### src/rtl/iq_prod_serdes_tx_pkg.sv
`default_nettype none
// ============================================================================
// Module      : iq_pkg (package)
// Description : Shared constants, types and the header-beat builder for the
//               IQ-product serialiser (iq_prod_serdes_tx).
//               Contents:
//                 IQ_PROD_W / SAMPLE_W / NUM_CH : IQ-product word geometry
//                 HDR_MAGIC                     : packet header marker
//                 iq_prod_word_t                : one 512-bit product word
//                 serdes_state_t                : IDLE / HDR / STREAM
//                 hdr_word()                    : 64-bit packet header beat
// Revision    : 1.0 - initial release
// ============================================================================
package iq_pkg;

  localparam int          IQ_PROD_W = 512;
  localparam int          SAMPLE_W  = 16;
  localparam int          NUM_CH    = 4;
  localparam logic [15:0] HDR_MAGIC = 16'hA5C3;

  typedef logic [IQ_PROD_W-1:0] iq_prod_word_t;

  typedef enum logic [1:0] {
    IDLE   = 2'd0,
    HDR    = 2'd1,
    STREAM = 2'd2
  } serdes_state_t;

  // Header beat: magic, running packet count, words per packet, reserved.
  function automatic logic [63:0] hdr_word(input logic [15:0] cnt,
                                           input logic [15:0] words);
    return {HDR_MAGIC, cnt, words, 16'h0000};
  endfunction

endpackage
`default_nettype wire

### src/rtl/iq_prod_serdes_tx_if.sv
`default_nettype none
// ============================================================================
// Module      : iq_prod_serdes_tx_if
// Description : AXI-Stream bundle used on both sides of the serialiser.
//               Parameter W : tdata width.
//               Signals     : tdata, tvalid, tready, tlast.
//               master      : drives tdata/tvalid/tlast, samples tready.
//               slave       : samples tdata/tvalid, drives tready (the input
//                             side carries no packet framing, so tlast is
//                             not part of the slave view).
// Revision    : 1.0 - initial release
// ============================================================================
interface iq_prod_serdes_tx_if #(
  parameter int W = 64
) ();

  logic [W-1:0] tdata;
  logic         tvalid;
  logic         tready;
  logic         tlast;

  modport master (output tdata, output tvalid, output tlast, input tready);
  modport slave  (input tdata, input tvalid, output tready);

endinterface
`default_nettype wire

### src/rtl/iq_prod_serdes_tx_beat_mux.sv
`default_nettype none
// ============================================================================
// Module      : iq_beat_mux
// Description : Pure lane selector: picks OUT_W-bit lane beat_idx out of the
//               held IN_W-bit word. Lane 0 is bits [OUT_W-1:0].
//               Ports:
//                 hold     in  IN_W   held input word
//                 beat_idx in  IDX_W  lane index (0..BEATS-1)
//                 beat     out OUT_W  selected lane
// Revision    : 1.0 - initial release
// ============================================================================
module iq_beat_mux #(
  parameter int IN_W  = 512,
  parameter int OUT_W = 64,
  parameter int BEATS = IN_W / OUT_W,
  parameter int IDX_W = (BEATS > 1) ? $clog2(BEATS) : 1
) (
  input  wire logic [IN_W-1:0]  hold,
  input  wire logic [IDX_W-1:0] beat_idx,
  output logic      [OUT_W-1:0] beat
);

  logic [OUT_W-1:0] w_lanes [BEATS];

  genvar gi;
  generate
    for (gi = 0; gi < BEATS; gi++) begin : g_lane
      assign w_lanes[gi] = hold[gi*OUT_W +: OUT_W];
    end
  endgenerate

  assign beat = w_lanes[beat_idx];

endmodule
`default_nettype wire

### src/rtl/iq_prod_serdes_tx.sv
`default_nettype none
// ============================================================================
// Module      : iq_prod_serdes_tx
// Description : Buffers one 512-bit IQ-product word and serialises it into
//               OUT_W-bit AXI-Stream beats, grouping PKT_WORDS words into one
//               DMA packet framed by tlast. A new word may load in the cycle
//               the last beat of the current word leaves, so a sustained
//               stream has no bubbles.
//               Optional build macro IQ_SERDES_HDR_EN: prepend one header beat
//               {A5C3, pkt_cnt, PKT_WORDS, 0000} to every packet.
//               Ports:
//                 aclk     in   clock, rising edge
//                 aresetn  in   asynchronous active-low reset
//                 s_axis   slave  IN_W-bit input word stream
//                 m_axis   master OUT_W-bit output beat stream with tlast
//                 pkt_cnt  out  16-bit completed-packet counter (wraps)
// Revision    : 1.0 - initial release
// ============================================================================
module iq_prod_serdes_tx
  import iq_pkg::*;
#(
  parameter int IN_W      = 512,
  parameter int OUT_W     = 64,
  parameter int PKT_WORDS = 4
) (
  input  wire logic           aclk,
  input  wire logic           aresetn,
  iq_prod_serdes_tx_if.slave  s_axis,
  iq_prod_serdes_tx_if.master m_axis,
  output logic [15:0]         pkt_cnt
);

  localparam int BEATS = IN_W / OUT_W;
  localparam int B_W   = (BEATS > 1)     ? $clog2(BEATS)     : 1;
  localparam int W_W   = (PKT_WORDS > 1) ? $clog2(PKT_WORDS) : 1;
  localparam logic [B_W-1:0] C_LAST_BEAT = B_W'(BEATS - 1);
  localparam logic [W_W-1:0] C_LAST_WORD = W_W'(PKT_WORDS - 1);

  serdes_state_t    r_state;
  logic [IN_W-1:0]  r_hold;
  logic [B_W-1:0]   r_beat_idx;
  logic [W_W-1:0]   r_word_idx;
  logic [15:0]      r_pkt_cnt;
  // Goes high on the first clock after reset release; keeps s_axis.tready
  // low until then so the release edge itself never accepts a word.
  logic             r_live;

  logic             w_beat_last;
  logic             w_word_last;
  logic [W_W-1:0]   w_word_nxt;
  logic             w_s_hs;
  logic             w_m_hs;
  logic [OUT_W-1:0] w_beat;
  serdes_state_t    w_st_idle;
  serdes_state_t    w_st_next;

  assign w_beat_last = (r_beat_idx == C_LAST_BEAT);
  assign w_word_last = (r_word_idx == C_LAST_WORD);
  assign w_word_nxt  = w_word_last ? '0 : r_word_idx + 1'b1;

  // Ready while empty, or while the final beat of the held word is leaving.
  assign s_axis.tready = r_live &&
                         ((r_state == IDLE) ||
                          ((r_state == STREAM) && w_beat_last && m_axis.tready));

  assign w_s_hs = s_axis.tvalid && s_axis.tready;
  assign w_m_hs = m_axis.tvalid && m_axis.tready;

  iq_beat_mux #(
    .IN_W  (IN_W),
    .OUT_W (OUT_W),
    .BEATS (BEATS),
    .IDX_W (B_W)
  ) u_beat_mux (
    .hold     (r_hold),
    .beat_idx (r_beat_idx),
    .beat     (w_beat)
  );

  assign m_axis.tvalid = (r_state != IDLE);
  assign m_axis.tlast  = (r_state == STREAM) && w_beat_last && w_word_last;
  assign pkt_cnt       = r_pkt_cnt;

`ifdef IQ_SERDES_HDR_EN
  // A word that opens a packet (word index 0) is preceded by a header beat.
  assign w_st_idle     = (r_word_idx == '0) ? HDR : STREAM;
  assign w_st_next     = (w_word_nxt == '0) ? HDR : STREAM;
  assign m_axis.tdata  = (r_state == HDR) ?
                         OUT_W'(hdr_word(r_pkt_cnt, 16'(PKT_WORDS))) : w_beat;
`else
  assign w_st_idle     = STREAM;
  assign w_st_next     = STREAM;
  assign m_axis.tdata  = w_beat;
`endif

  always_ff @(posedge aclk or negedge aresetn) begin
    if (!aresetn) begin
      r_live     <= 1'b0;
      r_state    <= IDLE;
      r_hold     <= '0;
      r_beat_idx <= '0;
      r_word_idx <= '0;
      r_pkt_cnt  <= '0;
    end else begin
      r_live <= 1'b1;
      case (r_state)
        IDLE: begin
          if (w_s_hs) begin
            r_hold     <= s_axis.tdata;
            r_beat_idx <= '0;
            r_state    <= w_st_idle;
          end
        end
`ifdef IQ_SERDES_HDR_EN
        HDR: begin
          if (w_m_hs) begin
            r_state <= STREAM;
          end
        end
`endif
        STREAM: begin
          if (w_m_hs) begin
            if (w_beat_last) begin
              r_beat_idx <= '0;
              r_word_idx <= w_word_nxt;
              if (w_word_last) begin
                r_pkt_cnt <= r_pkt_cnt + 16'd1;
              end
              // Back-to-back load keeps the buffer full with no idle cycle.
              if (w_s_hs) begin
                r_hold  <= s_axis.tdata;
                r_state <= w_st_next;
              end else begin
                r_state <= IDLE;
              end
            end else begin
              r_beat_idx <= r_beat_idx + 1'b1;
            end
          end
        end
        default: r_state <= IDLE;
      endcase
    end
  end

endmodule
`default_nettype wire

### src/flat_wrapper.sv
// flat-port wrapper written by rule: the top's interface ports become plain ports
module iq_prod_serdes_tx_flat import iq_pkg::*;
#(
  parameter int IN_W      = 512,
  parameter int OUT_W     = 64,
  parameter int PKT_WORDS = 4
)
  (aclk, aresetn, pkt_cnt, s_axis_tdata, s_axis_tvalid, s_axis_tready, m_axis_tdata, m_axis_tvalid, m_axis_tlast, m_axis_tready);
  iq_prod_serdes_tx_if #(.W(IN_W)) s_axis_i ();
  iq_prod_serdes_tx_if #(.W(OUT_W)) m_axis_i ();
  input  wire logic aclk;
  input  wire logic aresetn;
  output logic [15:0] pkt_cnt;
  input wire logic [$bits(s_axis_i.tdata)-1:0] s_axis_tdata;
  input wire logic [$bits(s_axis_i.tvalid)-1:0] s_axis_tvalid;
  output wire logic [$bits(s_axis_i.tready)-1:0] s_axis_tready;
  output wire logic [$bits(m_axis_i.tdata)-1:0] m_axis_tdata;
  output wire logic [$bits(m_axis_i.tvalid)-1:0] m_axis_tvalid;
  output wire logic [$bits(m_axis_i.tlast)-1:0] m_axis_tlast;
  input wire logic [$bits(m_axis_i.tready)-1:0] m_axis_tready;
  assign s_axis_i.tdata = s_axis_tdata;
  assign s_axis_i.tvalid = s_axis_tvalid;
  assign s_axis_tready = s_axis_i.tready;
  assign m_axis_tdata = m_axis_i.tdata;
  assign m_axis_tvalid = m_axis_i.tvalid;
  assign m_axis_tlast = m_axis_i.tlast;
  assign m_axis_i.tready = m_axis_tready;
  iq_prod_serdes_tx #(.IN_W(IN_W), .OUT_W(OUT_W), .PKT_WORDS(PKT_WORDS)) u_core (.aclk(aclk), .aresetn(aresetn), .s_axis(s_axis_i), .m_axis(m_axis_i), .pkt_cnt(pkt_cnt));
endmodule
### config.mk
export PLATFORM = asap7
export DESIGN_NAME = iq_prod_serdes_tx_flat
export DESIGN_NICKNAME = d
export VERILOG_FILES = /design/src/rtl/iq_prod_serdes_tx_pkg.sv /design/src/rtl/iq_prod_serdes_tx_if.sv /design/src/rtl/iq_prod_serdes_tx_beat_mux.sv /design/src/rtl/iq_prod_serdes_tx.sv /design/src/flat_wrapper.sv
export SDC_FILE = /design/constraint.sdc
export NUM_CORES = 1
export LEC_CHECK = 0
export ABC_AREA = 1
export BUFFER_PORTS_ARGS = -buffer_cell BUFx4_ASAP7_75t_R
export CORE_MARGIN = 1
export CORE_UTILIZATION = 40
export CORNER = BC
export DETAILED_ROUTE_END_ITERATION = 8
export GPL_TIMING_DRIVEN = 0
export MAX_ROUTING_LAYER = M5
export PLACE_DENSITY = 0.64
export SKIP_CTS_REPAIR_TIMING = 1
export SLEW_MARGIN = 15
export SYNTH_ARGS = -nofsm -noshare
export SYNTH_HDL_FRONTEND = slang
export SYNTH_SLANG_ARGS = --single-unit
### constraint.sdc
# times in ps, capacitances in fF
create_clock -name aclk -period 420 [get_ports aclk]
set_clock_uncertainty 15 [all_clocks]
set_input_delay 105 -clock aclk [delete_from_list [all_inputs] [get_ports aclk]]
set_output_delay 105 -clock aclk [all_outputs]
set_load 3 [all_outputs]
Yosys cells after proc, flatten, opt, wreduce, memory -nomap -nowiden
Cells that the tools add are included.
{ "totals": {"reg_bits": 536, "latchBits": 0, "ram_bits": 0, "romBits": 0, "in_bits": 516, "out_inout_bits": 83, "wordCells": 49, "n_memories": 0} }
{ "classes": {"n_addsub": 3, "n_mul": 0, "div_mod_pow": 0, "n_lt_le_gt_ge": 1, "eq_ne": 6, "n_shift": 0, "muxes": 17, "n_bitwise": 1, "reduce_logical": 15} }
{ "ops": {"columns": ["cell", "n"], "rows": [
  ["two-way mux 512 bit", 3],
  ["one-hot mux 512 bit (2 select lines)", 1],
  ["binary-select mux 64 bit (select 3 bit)", 1],
  ["two-way mux 64 bit", 2],
  ["adder 16 x 1 -> 16 bit (second input constant)", 1],
  ["AND reduction 3 bit", 4],
  ["two-way mux 2 bit", 5],
  ["two-way mux 3 bit", 3],
  ["logical AND 1 bit", 6],
  ["!= test 2 x 1 -> 1 bit (second input constant)", 3],
  ["one-hot mux 3 bit (2 select lines)", 1],
  ["equality test 2 bit (second input constant)", 2],
  ["greater-or-equal comparator 4 bit (second input constant)", 1],
  ["inverter 3 -> 4 bit", 1],
  ["one-hot mux 2 bit (2 select lines)", 1],
  ["AND reduction 4 bit", 1],
  ["nonzero test 2 bit", 2],
  ["adder 3 x 1 -> 3 bit (second input constant)", 1],
  ["equality test 3 bit (second input constant)", 1],
  ["adder 2 x 1 -> 2 bit (second input constant)", 1],
  ["zero test 2 bit", 1],
  ["logical OR 1 bit", 1]
]} }

Depth between registers and ports, before layout
Gate-level depths: netlist (run 1).
{ "logic_depth": {"depth_word": 10, "depth_mapped": 11} }

Cells and area by module
From an unflattened synthesis (run 1), not the netlist that was laid out.
{ "unflattened": {"cells_unflattened": 3413, "hier_area_um2": 449.166} }
{ "modules_own_cells": {"columns": ["module", "n_inst", "cells_per_inst", "area_per_inst_um2"], "rows": [
  ["iq_prod_serdes_tx", 1, 2351, 337.498],
  ["iq_beat_mux", 1, 1062, 111.668]
]} }

Least setup slack after synthesis (run 1)
Ideal clock, no wire load.
{ "synth_path": {"path_type": "reg2out", "start": "register u_core.r_beat_idx[0]", "end": "output port m_axis_tdata[33]", "arrival_ps": 187.3, "required_time_ps": 300.0, "path_slack_ps": 112.7, "path_stages_with_launch": 8, "path_buffers": 2, "cell_sequence": "DFFASRHQNx1 -> INVx1 -> BUFx2 -> BUFx2 -> OA21x2 -> OA21x2 -> OA21x2 -> OR2x2"} }
{ "synth_between": {"elab_chain_len": 4} }
{ "synth_rtl": {"columns": ["element", "line_no", "source"], "rows": [
  ["start: declaration", "iq_prod_serdes_tx.sv:41", "logic [B_W-1:0] r_beat_idx;"],
  ["start signal: assignment", "iq_prod_serdes_tx.sv:137", "r_beat_idx <= r_beat_idx + 1'b1;"],
  ["inverter 3 -> 4 bit (not written as such)", "iq_prod_serdes_tx_beat_mux.sv:32", "assign beat = w_lanes[beat_idx];"],
  ["binary-select mux 64 bit (select 3 bit)", "iq_prod_serdes_tx_beat_mux.sv:32", null],
  ["two-way mux 64 bit (not written as such) (2 in a row)", "iq_prod_serdes_tx_beat_mux.sv:32", null],
  ["end: declaration", "flat_wrapper.sv:17", "output wire logic [$bits(m_axis_i.tdata)-1:0] m_axis_tdata;"]
]} }
No other way between the ends. The select of a mux whose other input is x is not followed.

Worst setup path after layout (run 1)
{ "layout_path": {"start": "register u_core.r_beat_idx[0]", "end": "output port m_axis_tdata[32]"} }
Same word-level chain as after synthesis.

==> impl_metrics.ini, run 1 <==
[run_status]
status = finished with violations
violations = max-slew violations

[clocking]
htree_levels = 1
clock-sinks = 535
cts_buffers = 30
clk_latency_ps = 81
clockRootBuffer = BUFx8
cts_tree = built
cts.clk_slew.worst_paths_ps = 15
clock_path_buffers = 3

[placed_design]
io_buffer_count = 598
gp_congestion = 0.637
placed_area_um2 = 535
hpwlAfterDp_um = 10400
dp_worst_setup_slack_ps = 41.4

[logic_synthesis]
synthCells = 3453
synth_common_cells = 1056 x INVx1, 535 x DFFASRHQNx1, 520 x NAND2x1, 514 x OAI21x1, 375 x OA21x2
syn_area_um2 = 439
yosysSeqAreaShare_pct = 46.2
ys_top_cells_by_area = DFFASRHQNx1 46%, OAI21x1 14%, INVx1 11%
avgSynthCellArea_um2 = 0.127
synth_ff_type = DFFASRHQNx1
synth_top_area_share_pct = 46.2
async_reset_ff_share_pct = 100
ys.warnings.count = 1
yosysMostFrequentCell = INVx1
yosysTopAreaCell = DFFASRHQNx1
synth_cell_types = 28
ys_ff_latch = 535

[routing]
route.vias.total = 33500
wl_per_cell_um = 2.77
drt-total-wl_um = 13700
vias_per_cell = 6.74
first_pass_iters = 4
ant_nets = 0
drt_iter0_markers = 549
route.detailed.drc = 0

[sta]
setup_violations = 0
max_slew.worst_pin.slew_ps = 346
finalCritPeriodShare_pct = 99.3
fin_ws_ps = 2.94
period_minus_slack_ps = 417
holdWs_ps = 16.3
clock.fmax_mhz = 2400
setup_tns_ps = 0
hold_viol_final = 0
slew_headroom_pct = -8.17
finalMaxSlewViolations = 29
rsz0062_at_grt = true

[final_layout]
drive_above_1_share_pct = 28.5
final_nets = 5150
antenna_cells = 0
nFillCells = 6009
syn2layout_area_growth_pct = 25.9
fin_util_pct = 50.7
postLayoutCellArea_um2 = 553

[setup_path]
reg2reg_depth = 10
crit_type = reg -> out
required_ps = 300
crit_chain = BUFx3 -> INVx4 -> NOR2x2 -> BUFx6f -> BUFx6f -> AO22x1 -> OA21x2 -> OR2x2 -> BUFx4
slowest_stage = DFFASRHQNx1
startpoint_type = flop
cp-end-kind = output pin
r2r-end = u_core.r_hold[147]$_DFFE_PN0P_
cpMostUsedCell = BUFx6f
r2r_start = u_core.r_beat_idx[1]$_DFFE_PN0P_
worstPathArrival_ps = 297
path_max_fanout = 10
rrSetupSlack_ps = 108
cpPeakStageDelay_ps = 43
critPathLaunch = u_core.r_beat_idx[0]$_DFFE_PN0P_

[power]
p_leak_nw = 267
power_density_nw_per_um2 = 20300
ir_drop_v = 0.00564

[flow_run]
maxCapViolCount = 0

[hold_path]
holdCritPathClass = in -> async

[grt]
grt_pass1_vias = 29600
grt_overflow = 0
grt_pass1_wl_um = 19200
grt_max_degree = 126
grt_usage_pct = 17.0

[floorplan]
die-area_um2 = 1230
rows = 122
core-area_um2 = 1090
die_w_um = 35.1
die_y_um = 35.1
boundaryPins = 599
start_util_pct = 40.3
==> placed cells by master, fill, tap and decap left out, types with 2 or more instances in the layout <==
master / netlist / routed
BUFx24: 0 / 5
INVx1: 1056 / 1055
NAND3x1: 5 / 5
OR2x2: 56 / 56
BUFx3: 45 / 67
BUFx12: 0 / 5
BUFx12f: 2 / 13
OA21x2: 375 / 375
AND3x1: 5 / 5
BUFx16f: 0 / 31
NOR3x1: 6 / 6
TIEHIx1: 1 / 536
OAI21x1: 514 / 514
AO21x1: 3 / 3
NOR2x1: 17 / 16
INVx5: 0 / 2
XOR2x2: 10 / 10
NAND2x2: 2 / 2
DFFASRHQNx1: 535 / 535
BUFx4f: 5 / 19
AO22x1: 113 / 112
AND2x2: 5 / 5
INVx3: 0 / 3
BUFx2: 137 / 98
INVx4: 0 / 3
NOR2x2: 2 / 3
OA22x2: 8 / 8
BUFx5: 6 / 6
NAND2x1: 520 / 520
AOI21x1: 3 / 3
BUFx6f: 4 / 17
BUFx4: 0 / 588
AO221x1: 16 / 16
BUFx8: 0 / 10
==> per-stage QoR <==
step	total power, mW	cells
detailed placement	9.53	4896
CTS	11.1	4950
global route	11.6	4962
floorplan	8.12	3988
finish	11.2	4962
global placement	9.52	4892
==> registers in the layout, summed over array words and instances (netlist names) <==
register,cells
u_core.r_state,1
u_core.r_hold,512
u_core.pkt_cnt,16
u_core.r_beat_idx,3
u_core.r_word_idx,2
u_core.r_live,1
==> power by group <==
group	switching [mW]	internal, mW	total, mW
clock	0.713	0.813	1.53
sequential	0.257	3.12	3.38
combinational	3.33	2.98	6.31
total	4.30	6.91	11.2
==> area by class of cell <==
cell class              instances  area, µm²  share of cell area (%)
clock inverters                 8      0.948                   0.171
well taps                     306       8.92                    1.61
flip-flops and latches        535        203                    36.7
tie cells                     536       23.4                    4.24
inverters                    1057       46.3                    8.37
plain buffers                 199       19.6                    3.54
clock buffers                  46       12.0                    2.16
multi-input cells            1661        174                    31.5
repair buffers                614       65.3                    11.8
==> metal layers <==
metal | up-vias | wire, µm | track usage [%]
M7 | - | 0 | -
M6 | 0 | 0 | -
M5 | 0 | 456 | 2.37
M4 | 366 | 1570 | 3.66
M3 | 2323 | 6490 | 26.0
M2 | 18600 | 5230 | 31.9
M1 | 12200 | - | -
==> how the worst max path moves through the flow <==
stage	end	cells past startpoint
floorplan	m_axis_tdata[33]	7
global placement	u_core.pkt_cnt[9]$_DFFE_PN0P_	1
detailed placement	m_axis_tdata[60]	8
CTS	m_axis_tdata[60]	8
global route	m_axis_tdata[32]	9
finish	m_axis_tdata[32]	9
==> critical path: cells and delay by family (launching register included) <==
family / cells / cell delay [ps]
buffers and inverters: 5 / 87
DFF: 1 / 43
AOI/OAI and AO/OA: 2 / 41
and+or+nand+nor: 2 / 31
==> kinds of logic (layout without fill, tap and decap cells) <==
group | count (synthesis) | after routing | share of synthesized area (%)
buffers and inverters | 1256 | 1924 | 14.2
and+or+nand+nor | 619 | 619 | 12.6
AOI/OAI and AO/OA | 1032 | 1032 | 26.7
xor gates and xnor gates | 10 | 10 | 0.365
other | 1 | 536 | 0.00995
DFF | 535 | 535 | 46.2
Power figures use the tool's default switching activity.
==> run 2: changes to the inputs <==
--- a/config.mk
+++ b/config.mk
@@ -7,13 +7,14 @@
 export LEC_CHECK = 0
 export ABC_AREA = 1
 export BUFFER_PORTS_ARGS = -buffer_cell BUFx4_ASAP7_75t_R
+export CORE_ASPECT_RATIO = 1.5
 export CORE_MARGIN = 1
-export CORE_UTILIZATION = 40
+export CORE_UTILIZATION = 30
 export CORNER = BC
 export DETAILED_ROUTE_END_ITERATION = 8
 export GPL_TIMING_DRIVEN = 0
 export MAX_ROUTING_LAYER = M5
-export PLACE_DENSITY = 0.64
+export PLACE_DENSITY = 0.52
 export SKIP_CTS_REPAIR_TIMING = 1
 export SLEW_MARGIN = 15
 export SYNTH_ARGS = -nofsm -noshare
==> impl_metrics.ini, run 2 (synthesized netlist as in run 1, its figures left out) <==
[run_status]
status = finished with violations
violations = max-slew violations

[final_layout]
largest_register = u_core.r_hold
syn2layout_area_growth_pct = 27.8
final_nets = 5159
fin_util_pct = 38.5
largest_reg_flops = 512
drive_above_1_share_pct = 29.2
antenna_cells = 0
layout_commonest_cell = INVx1
fin_cells = 5097
postLayoutCellArea_um2 = 562
final_cell_mix = 1055 x INVx1, 571 x BUFx4, 536 x TIEHIx1

[clocking]
clock_path_buffers = 3
cts.clk_slew.worst_paths_ps = 15
clk_latency_ps = 70
clock-sinks = 535
cts_buffers = 29
htree_levels = 1
clockRootBuffer = BUFx16f
cts_tree = built

[power]
p_seq_share_pct = 29.0
intPower_mw = 7.17
clockPowerShare_pct = 15.2
power.share.switching_pct = 38.3
p_leak_nw = 273
power_density_nw_per_um2 = 20700
ir_drop_v = 0.00545
p_comb_share_pct = 55.7
switchingPower_mw = 4.45

[setup_path]
r2r_start = u_core.r_beat_idx[0]$_DFFE_PN0P_
startpoint_type = flop
worstPathArrival_ps = 298
cp-end-kind = output pin
required_ps = 300
reg2reg_depth = 12
rrSetupSlack_ps = 101
crit_type = reg -> out
path_max_fanout = 6
r2r-end = u_core.r_hold[468]$_DFFE_PN0P_

[placed_design]
placed_area_um2 = 539
dp_worst_setup_slack_ps = 29.2
dp_cells = 5024
gp_congestion = 0.626
io_buffer_count = 598
hpwlAfterDp_um = 11800

[flow_run]
maxCapViolCount = 0

[floorplan]
die_y_um = 48.9
rows = 173
die-area_um2 = 1620
start_util_pct = 30.1
boundaryPins = 599
core-area_um2 = 1460
die_w_um = 33.2

[sta]
finalCritPeriodShare_pct = 99.5
period_minus_slack_ps = 418
holdWs_ps = 12.9
clock.fmax_mhz = 2390
fin_ws_ps = 2.02
rsz0062_at_grt = true
slew_headroom_pct = -0.215
finalMaxSlewViolations = 4
setup_violations = 0
hold_viol_final = 0
max_slew.worst_pin.slew_ps = 321

[hold_path]
holdCritPathClass = in -> async

[routing]
drt-total-wl_um = 15600
route.vias.total = 33400
vias_per_cell = 6.56
first_pass_iters = 4
drt_iter0_markers = 495
dr_wl_m4_um = 1350
ant_nets = 0
wl_m3_um = 7670
route.detailed.drc = 0
top_layer_used = M5
m2Wirelength_um = 6210
wl_per_cell_um = 3.06

[grt]
grt_max_degree = 115
grt_pass1_wl_um = 21300
grt_usage_pct = 14.6
grt_overflow = 0
grt_pass1_vias = 29800
[run 2: power by group through the flow]
stage / sequential (mW) / clock, mW / combinational (mW)
6_report: 3.37 / 1.77 / 6.48
2_1_floorplan: 3.40 / 0 / 4.71
3_3_place_gp: 3.46 / 0 / 6.21
5_1_grt: 3.41 / 1.85 / 6.79
3_5_place_dp: 3.43 / 0 / 6.24
4_1_cts: 3.38 / 1.79 / 6.26
[run 2: worst max path at each step]
stage	depth (start not counted)	to	slack (ps)	startpoint
2_1_floorplan	7	m_axis_tdata[33]	113	u_core.r_beat_idx[0]$_DFFE_PN0P_
3_3_place_gp	1	u_core.r_hold[270]$_DFFE_PN0P_	-158	aresetn
3_5_place_dp	8	m_axis_tdata[61]	29	u_core.r_beat_idx[0]$_DFFE_PN0P_
4_1_cts	8	m_axis_tdata[62]	-52	u_core.r_beat_idx[0]$_DFFE_PN0P_
5_1_grt	9	m_axis_tdata[26]	-9	u_core.r_beat_idx[0]$_DFFE_PN0P_
6_report	9	m_axis_tdata[50]	2	u_core.r_beat_idx[0]$_DFFE_PN0P_
[run 2: per-layer routing]
layer	vias to the layer above	track usage, %
M1	12200	-
M2	19100	26.4
M3	1855	23.2
M4	306	3.20
M5	0	1.70
M6	0	-
M7	-	-
[run 2: through the flow]
stage / TNS (ps) / power [mW]
after floorplan: 0 / 8.12
after global placement: -48840 / 9.67
after detailed placement: 0 / 9.67
after CTS: -2749 / 11.4
after global routing: -234 / 12.0
final: 0 / 11.6
[run 2: cell type report]
cell class,count,area [µm²]
fill,7607,896
sequential,535,203
multi-input combinational,1661,174
timing repair buffer,625,67.6
inverter,1057,46.3
tie,536,23.4
buffer,198,18.8
clock buffer,37,13.8
tap,433,12.6
clock inverter,15,1.84
[run 2: worst max-delay path, stage by stage, from the launching register on]
cell and delay, ps:
DFFASRHQNx1 47, BUFx3 18, NOR2x2 12, BUFx12f 18
BUFx12f 15, BUFx12f 23, BUFx12f 15, AO221x1 22
OA22x2 22, BUFx6f 14
==> run 3: changes to the inputs <==
--- a/config.mk
+++ b/config.mk
@@ -11,6 +11,7 @@
 export CORE_MARGIN = 1
 export CORE_UTILIZATION = 30
 export CORNER = BC
+export CTS_BUF_LIST = BUFx16f_ASAP7_75t_R
 export DETAILED_ROUTE_END_ITERATION = 8
 export GPL_TIMING_DRIVEN = 0
 export MAX_ROUTING_LAYER = M5
==> impl_metrics.ini, run 3 (synthesized netlist as in run 1, its figures left out) <==
[routing]
first_pass_iters = 4
dr_wl_m4_um = 1330
drt_iter0_markers = 462
vias_per_cell = 6.52
wl_per_cell_um = 3.05
drt-total-wl_um = 15500
route.detailed.drc = 0
wl_m3_um = 7640
route.vias.total = 33200
m2Wirelength_um = 6180
ant_nets = 0

[floorplan]
start_util_pct = 30.1
boundaryPins = 599
rows = 173
die_w_um = 33.2
die-area_um2 = 1620
die_y_um = 48.9
core-area_um2 = 1460

[setup_path]
path_max_fanout = 8
crit_type = reg -> out
r2r-end = u_core.r_hold[341]$_DFFE_PN0P_
crit_chain = BUFx3 -> NOR2x2 -> BUFx12f -> BUFx6f -> BUFx12f -> AO22x1 -> OA21x2 -> OR2x2 -> BUFx4
cpMostUsedCell = BUFx12f
r2r_start = u_core.r_beat_idx[0]$_DFFE_PN0P_
slowest_stage = DFFASRHQNx1
cpPeakStageDelay_ps = 47
required_ps = 300
cp-end-kind = output pin
reg2reg_depth = 12
worstPathArrival_ps = 293
startpoint_type = flop
rrSetupSlack_ps = 104

[sta]
finalCritPeriodShare_pct = 98.3
hold_viol_final = 0
period_minus_slack_ps = 413
clock.fmax_mhz = 2420
slew_headroom_pct = 3.05
fin_ws_ps = 7.24
rsz0062_at_grt = true
finalMaxSlewViolations = 0
max_slew.worst_pin.slew_ps = 310
setup_violations = 0
setup_tns_ps = 0

[final_layout]
largest_register = u_core.r_hold
syn2layout_area_growth_pct = 26.2
fin_util_pct = 38.0
layout_commonest_cell = INVx1
largest_reg_flops = 512
final_nets = 5155
final_cell_mix = 1056 x INVx1, 597 x BUFx4, 536 x TIEHIx1
antenna_cells = 0
drive_above_1_share_pct = 28.6

[placed_design]
gp_congestion = 0.626
io_buffer_count = 598
hpwlAfterDp_um = 11800
dp_worst_setup_slack_ps = 29.2

[grt]
grt_max_degree = 115
grt_overflow = 0
grt_pass1_vias = 29800
grt_usage_pct = 14.6
grt_pass1_wl_um = 21300

[hold_path]
holdCritPathClass = in -> async

[clocking]
cts.clk_slew.worst_paths_ps = 15
cts_tree = built
clock-sinks = 535
htree_levels = 1
cts_buffers = 29
clockRootBuffer = BUFx16f
clock_path_buffers = 3
clk_latency_ps = 67

[power]
p_leak_nw = 264
ir_drop_v = 0.00516
power_density_nw_per_um2 = 20100

[flow_run]
maxCapViolCount = 0

[run_status]
status = completed
## run 3: cell count changes in the layout (fill, tap and decap cells not counted), sizes merged
cell,change
INV,+8
BUF,-12
## run 3: area by class of cell
| class | instances | area (µm²) |
|---|---|---|
| Fill cell | 7640 | 903 |
| Sequential cell | 535 | 203 |
| Multi-Input combinational cell | 1661 | 174 |
| Timing Repair Buffer | 621 | 65.6 |
| Inverter | 1057 | 46.3 |
| Tie cell | 536 | 23.4 |
| Buffer | 198 | 18.2 |
| Tap cell | 433 | 12.6 |
| Clock buffer | 29 | 9.30 |
| Clock inverter | 23 | 2.29 |
## run 3: worst max-delay path by stage
| stage | startpoint | endpoint | depth (start not counted) |
|---|---|---|---|
| 3_3_place_gp | aresetn | u_core.r_hold[270]$_DFFE_PN0P_ | 1 |
| 6_report | u_core.r_beat_idx[0]$_DFFE_PN0P_ | m_axis_tdata[52] | 9 |
| 4_1_cts | u_core.r_beat_idx[0]$_DFFE_PN0P_ | m_axis_tdata[62] | 8 |
| 3_5_place_dp | u_core.r_beat_idx[0]$_DFFE_PN0P_ | m_axis_tdata[61] | 8 |
| 2_1_floorplan | u_core.r_beat_idx[0]$_DFFE_PN0P_ | m_axis_tdata[33] | 7 |
| 5_1_grt | u_core.r_beat_idx[0]$_DFFE_PN0P_ | m_axis_tdata[2] | 8 |
## run 3: metrics by stage
| step | area (µm²) | instances | hold slack (ps) | power [mW] |
|---|---|---|---|---|
| 6_report | 555 | 5093 | 17.7 | 11.1 |
| 3_5_place_dp | 539 | 5024 | 25.5 | 9.67 |
| 2_1_floorplan | 463 | 3988 | 23.1 | 8.12 |
| 4_1_cts | 550 | 5076 | 5.22 | 11.1 |
| 5_1_grt | 555 | 5093 | 14.6 | 11.5 |
| 3_3_place_gp | 536 | 5019 | 24.6 | 9.67 |
## run 3: report_power, final
group          switching (mW)  leakage (nW)  internal [mW]  total, mW
sequential              0.256          60.9           3.12       3.37
clock                   0.759          10.8          0.665       1.42
combinational            3.39           193           2.94       6.33
total                    4.40           264           6.72       11.1
## run 3: critical path: cells and delay by family, from the launching register on
| kind | cells | cell delay [ps] |
|---|---|---|
| DFF | 1 | 47 |
| AOI/OAI and AO/OA | 2 | 38 |
| and+or+nand+nor | 2 | 30 |
| buffers and inverters | 5 | 93 |
## run 3: per-layer routing
| metal | track usage [%] | share of wire, % |
|---|---|---|
| M6 | - | 0 |
| M7 | - | 0 |
| M5 | 1.77 | 2.4 |
| M3 | 23.2 | 49 |
| M2 | 26.5 | 40 |
| M4 | 3.07 | 8.5 |
